<file path="config.mk">
export PLATFORM = asap7
export DESIGN_NAME = noc_merge2_arb
export DESIGN_NICKNAME = d
export VERILOG_FILES = /design/src/rtl/noc_merge2_arb.sv
export SDC_FILE = /design/constraint.sdc
export NUM_CORES = 1
export LEC_CHECK = 0
export BUFFER_PORTS_ARGS = -buffer_cell BUFx2_ASAP7_75t_R
export CORE_UTILIZATION = 55
export CORNER = WC
export DETAILED_ROUTE_END_ITERATION = 7
export GPL_TIMING_DRIVEN = 0
export PLACE_DENSITY = 0.77
export SLEW_MARGIN = 25
export SYNTH_ARGS = -nofsm -noshare
export SYNTH_HDL_FRONTEND = slang
export SYNTH_SLANG_ARGS = --single-unit
</file>
<file path="constraint.sdc">
# times in ps, capacitances in fF
create_clock -name clk -period 520 [get_ports clk]
set_clock_uncertainty 5 [all_clocks]
set_input_delay 52 -clock clk [delete_from_list [all_inputs] [get_ports clk]]
set_output_delay 52 -clock clk [all_outputs]
set_load 1 [all_outputs]
</file>
<file path="src/rtl/noc_merge2_arb.sv">
// noc_merge2_arb: two-input round-robin merge stage for 9-bit decoder flits.
// Each input owns a small circular FIFO; a single output register presents
// the merged flit together with a 1-bit source tag (0 = in0, 1 = in1).
// Optional build macro: MERGE_STATS_EN adds per-source forwarded-flit
// counters cnt0/cnt1 (CNT_W bits, wrapping).
module noc_merge2_arb #(
  parameter int W     = 9,
  parameter int DEPTH = 2,
  parameter int CNT_W = 16
) (
  input  logic             clk,
  input  logic             rst_n,
  input  logic [W-1:0]     in0_data,
  input  logic             in0_valid,
  output logic             in0_ready,
  input  logic [W-1:0]     in1_data,
  input  logic             in1_valid,
  output logic             in1_ready,
  output logic [W-1:0]     out_data,
  output logic             out_valid,
  input  logic             out_ready,
  output logic             out_src
`ifdef MERGE_STATS_EN
  ,
  output logic [CNT_W-1:0] cnt0,
  output logic [CNT_W-1:0] cnt1
`endif
);

  localparam int AW = $clog2(DEPTH);
  localparam int PW = AW + 1;
  localparam logic [PW-1:0] PTR_ONE = PW'(1);

  // FIFO storage and pointers (extra MSB distinguishes full from empty)
  logic [W-1:0]  mem0_q [DEPTH];
  logic [W-1:0]  mem1_q [DEPTH];
  logic [PW-1:0] wr0_q, rd0_q, wr1_q, rd1_q;

  // Output register and arbitration history
  logic [W-1:0]  out_data_q, out_data_d;
  logic          out_valid_q, out_valid_d;
  logic          out_src_q, out_src_d;
  logic          last_grant_q, last_grant_d;

  logic          empty0_s, empty1_s, full0_s, full1_s;
  logic          push0_s, push1_s, pop0_s, pop1_s;
  logic          free_s, grant_s;
  logic [W-1:0]  head0_s, head1_s;

  assign empty0_s = (wr0_q == rd0_q);
  assign empty1_s = (wr1_q == rd1_q);
  assign full0_s  = (wr0_q[AW] != rd0_q[AW]) && (wr0_q[AW-1:0] == rd0_q[AW-1:0]);
  assign full1_s  = (wr1_q[AW] != rd1_q[AW]) && (wr1_q[AW-1:0] == rd1_q[AW-1:0]);

  // Ready reflects stored occupancy only; a same-cycle pop never frees a slot early.
  assign in0_ready = !full0_s;
  assign in1_ready = !full1_s;
  assign push0_s   = in0_valid && !full0_s;
  assign push1_s   = in1_valid && !full1_s;

  assign head0_s = mem0_q[rd0_q[AW-1:0]];
  assign head1_s = mem1_q[rd1_q[AW-1:0]];
  assign free_s  = !out_valid_q || out_ready;

  // Round-robin grant and pop selection, only while the output register can load
  always_comb begin
    grant_s = 1'b0;
    pop0_s  = 1'b0;
    pop1_s  = 1'b0;
    if (free_s) begin
      if (!empty0_s && !empty1_s) begin
        grant_s = !last_grant_q;
      end else if (!empty0_s) begin
        grant_s = 1'b0;
      end else begin
        grant_s = 1'b1;
      end
      pop0_s = !grant_s && !empty0_s;
      pop1_s = grant_s && !empty1_s;
    end else begin
      grant_s = 1'b0;
    end
  end

  // Next-state for the output register and last grant
  always_comb begin
    out_data_d   = out_data_q;
    out_valid_d  = out_valid_q;
    out_src_d    = out_src_q;
    last_grant_d = last_grant_q;
    if (pop0_s || pop1_s) begin
      out_valid_d  = 1'b1;
      out_data_d   = pop1_s ? head1_s : head0_s;
      out_src_d    = pop1_s;
      last_grant_d = pop1_s;
    end else if (free_s) begin
      out_valid_d = 1'b0;
    end else begin
      out_valid_d = out_valid_q;
    end
  end

  // FIFO storage writes (contents need no reset; pointers gate visibility)
  always_ff @(posedge clk) begin
    if (push0_s) mem0_q[wr0_q[AW-1:0]] <= in0_data;
    if (push1_s) mem1_q[wr1_q[AW-1:0]] <= in1_data;
  end

  // FIFO pointers, output register and arbitration state
  always_ff @(posedge clk or negedge rst_n) begin
    if (!rst_n) begin
      wr0_q        <= '0;
      rd0_q        <= '0;
      wr1_q        <= '0;
      rd1_q        <= '0;
      out_data_q   <= '0;
      out_valid_q  <= 1'b0;
      out_src_q    <= 1'b0;
      last_grant_q <= 1'b1;
    end else begin
      if (push0_s) wr0_q <= wr0_q + PTR_ONE;
      if (pop0_s)  rd0_q <= rd0_q + PTR_ONE;
      if (push1_s) wr1_q <= wr1_q + PTR_ONE;
      if (pop1_s)  rd1_q <= rd1_q + PTR_ONE;
      out_data_q   <= out_data_d;
      out_valid_q  <= out_valid_d;
      out_src_q    <= out_src_d;
      last_grant_q <= last_grant_d;
    end
  end

  assign out_data  = out_data_q;
  assign out_valid = out_valid_q;
  assign out_src   = out_src_q;

`ifdef MERGE_STATS_EN
  logic [CNT_W-1:0] cnt0_q, cnt1_q;

  // Count flits actually accepted downstream, per source
  always_ff @(posedge clk or negedge rst_n) begin
    if (!rst_n) begin
      cnt0_q <= '0;
      cnt1_q <= '0;
    end else if (out_valid_q && out_ready) begin
      if (out_src_q) cnt1_q <= cnt1_q + CNT_W'(1);
      else           cnt0_q <= cnt0_q + CNT_W'(1);
    end
  end

  assign cnt0 = cnt0_q;
  assign cnt1 = cnt1_q;
`endif

endmodule

</file>
==> run metrics <==
status=finished clean; Die H=10.6 um; Pwr Density=13100 nW/um2; pin count of the biggest net entering global routing=20; Core Footprint=71.4 um2; Syn. warnings=1; fmax=2290 MHz; post-route setup TNS=0 ps; Crit Path Max Fanout=5; Routed WL=662 um; fin crit share=0.840; antenna diode count=0; Bufs and invs on worst path=2; Iteration-0 DRC Markers=53; fin nets=401; Max-Cap Viols=0; Max IR drop VDD=2970 uV; syn avg cell area=0.139 um2; share of cells above drive strength 1=0.430; DR top layer=M5; post-cts gate resize count=0; Avg WL per Cell=1.50 um; largest family of logic cells by synthesized area=compound AO/OA/AOI/OAI gates; Post-Place Worst Slack=111 ps; Slew Viols, Final=0; PortBufs=35; Worst setup EP type=primary output; H-tree levels=2; xor/xnor share of the synthesized area=0.0558; Core Util, Final=0.677; CP delay by family, top=flip-flops; RSZ-0062 raised after global routing=no; Rows=31; total setup buffers inserted after CTS=0; Starting Density=0.571; CP max stage delay=129 ps; area share of fa/ha/maj cells after synthesis=0; Lkg Pwr=469 nW; DRC viols=0; Post-DP HPWL=494 um; vias in the first global route=2592; TritonCTS clock tree=done; Reg clk slew, reported paths=73 ps; main flop type after synthesis=DFFHQNx1; ANT nets after route=0; die area=113 um2; Worst-Skew Late Latency=88 ps; area grow syn2layout=18.5%; Gate Count Post-Synth=293; register area share after synthesis=0.443; routed via count=2610; global-route wire length before repair=1120 um; CP max-delay cell=DFFASRHQNx1; Simple-Gate Fraction of Synth Area=0.163; GRT Total Usage=0.0772; M2 wire length=258 um; Num CTS Buffers=5; post-layout min period=437 ps; register bit count reported by yosys=56; worst path required time=463 ps; CP most frequent cell=BUFx2; IO Pins=36; final hold vios=0; cells along the critical path=XOR2x2 -> OR2x2 -> BUFx2 -> BUFx2; final setup fails=0; relative slew slack=0.593; CP arrival=380 ps; Post-synth ARST share=0.357; Via-to-Cell Ratio=5.92; crit path launch type=register; Max Buffers Root-to-Sink=2; Yosys cell types=25; setup ws final=83.2 ps; area fraction in compound gates after synthesis=0.262; DR WL M3=329 um; Slew @ Worst Pin=130 ps; critical path class=register to primary output; root buf cell=BUFx2; Netlist Area Pre-Place=40.8 um2; TritonRoute pass-1 iters=2; # hold bufs at CTS=24; worst min-delay path category=input pin to register; routed length on M4=49 um; GPL Wtd Cong=0.534; clk sinks=56; GRT Residual Overflow=0; DIE WIDTH=10.6 um
==> placed cells by master (no fill, tap or decap), drive strengths merged, types with 3 or more instances in the layout <==
cell type,n
BUF,85
XNOR2,8
OA21,47
NOR2,20
OR2,3
AOI21,3
DFFASRHQN,20
OA31,9
AND3,9
DFFHQN,36
AO21,30
XOR2,6
INV,34
NAND2,38
TIEHI,20
==> cells in the mapped netlist, types with 3 or more instances <==
cell,number,area share
AND3x1,9,0.019
AO21x1,30,0.064
AOI21x1,3,0.0086
BUFx2,10,0.018
BUFx3,7,0.015
DFFASRHQNx1,20,0.19
DFFHQNx1,36,0.26
INVx1,33,0.035
NAND2x1,37,0.079
NOR2x1,20,0.043
OA21x2,47,0.12
OA31x2,9,0.048
OR2x2,3,0.0064
XNOR2x2,6,0.024
XOR2x2,6,0.024
==> worst min-delay path, stage by stage <==
cell and delay, ps:
BUFx2 23, BUFx2 28, AO21x1 30
==> sequential cells by signal, indices dropped and copies added, names as in the netlist <==
signal,count
rd1_q,2
out_src,1
wr1_q,2
mem1_q,18
rd0_q,2
wr0_q,2
mem0_q,18
out_valid,1
out_data,9
last_grant_q,1
==> where the power goes <==
group / switching, mW / internal [mW]
logic: 0.160 / 0.201
clock network: 0.0288 / 0.0122
registers: 0.0373 / 0.193
==> per-stage QoR <==
| stage | hold WS [ps] | cell area [um2] | cells | total power, mW |
|---|---|---|---|---|
| 2_1_floorplan | 4.16 | 41.6 | 312 | 0.543 |
| 3_3_place_gp | 76.2 | 46.0 | 409 | 0.590 |
| 3_5_place_dp | 75.8 | 46.0 | 409 | 0.594 |
| 4_1_cts | 5.58 | 48.3 | 441 | 0.635 |
| 5_1_grt | 0.00530 | 48.3 | 441 | 0.658 |
| 6_report | 6.32 | 48.3 | 441 | 0.633 |
==> path summary, 6_finish.rpt <==
path | start | to | slack (ps) | depth (start not counted)
hold reg to reg | out_src | out_src | 78 | 1
setup reg to reg | rd1_q[1] | out_data[5] | 99 | 4
min in group asynchronous | rst_n | last_grant_q | 16 | 5
hold / removal | in0_data[3] | mem0_q[1][3] | 6 | 3
max in group asynchronous | rst_n | out_data[7] | 408 | 5
setup / recovery | rd1_q[0] | in1_ready | 83 | 4
==> routing by layer <==
layer	GRT usage	up-vias
M3	0.164	115
M1	-	1093
M5	0.0223	0
M7	0	-
M6	0	0
M2	0.165	1376
M4	0.0232	26
==> area by class of cell <==
cell class              instances  area, um2
tie cells                      20      0.875
repair buffers                 59       4.30
plain buffers                  19       1.63
clock buffers                   7      0.554
fillers                       389       23.1
multi-input cells             184       19.6
flip-flops and latches         56       18.1
well taps                      62       1.81
inverters                      33       1.44
clock inverters                 1     0.0437
==> logic make-up (layout without fill, tap and decap cells) <==
logic type      count (synthesis)  count (layout)
compound gates                 95              95
xor+xnor                       14              14
flops                          56              56
other cells                     1              20
buf+inv                        52             119
simple gates                   75              75
Power figures use the tool's default switching activity.
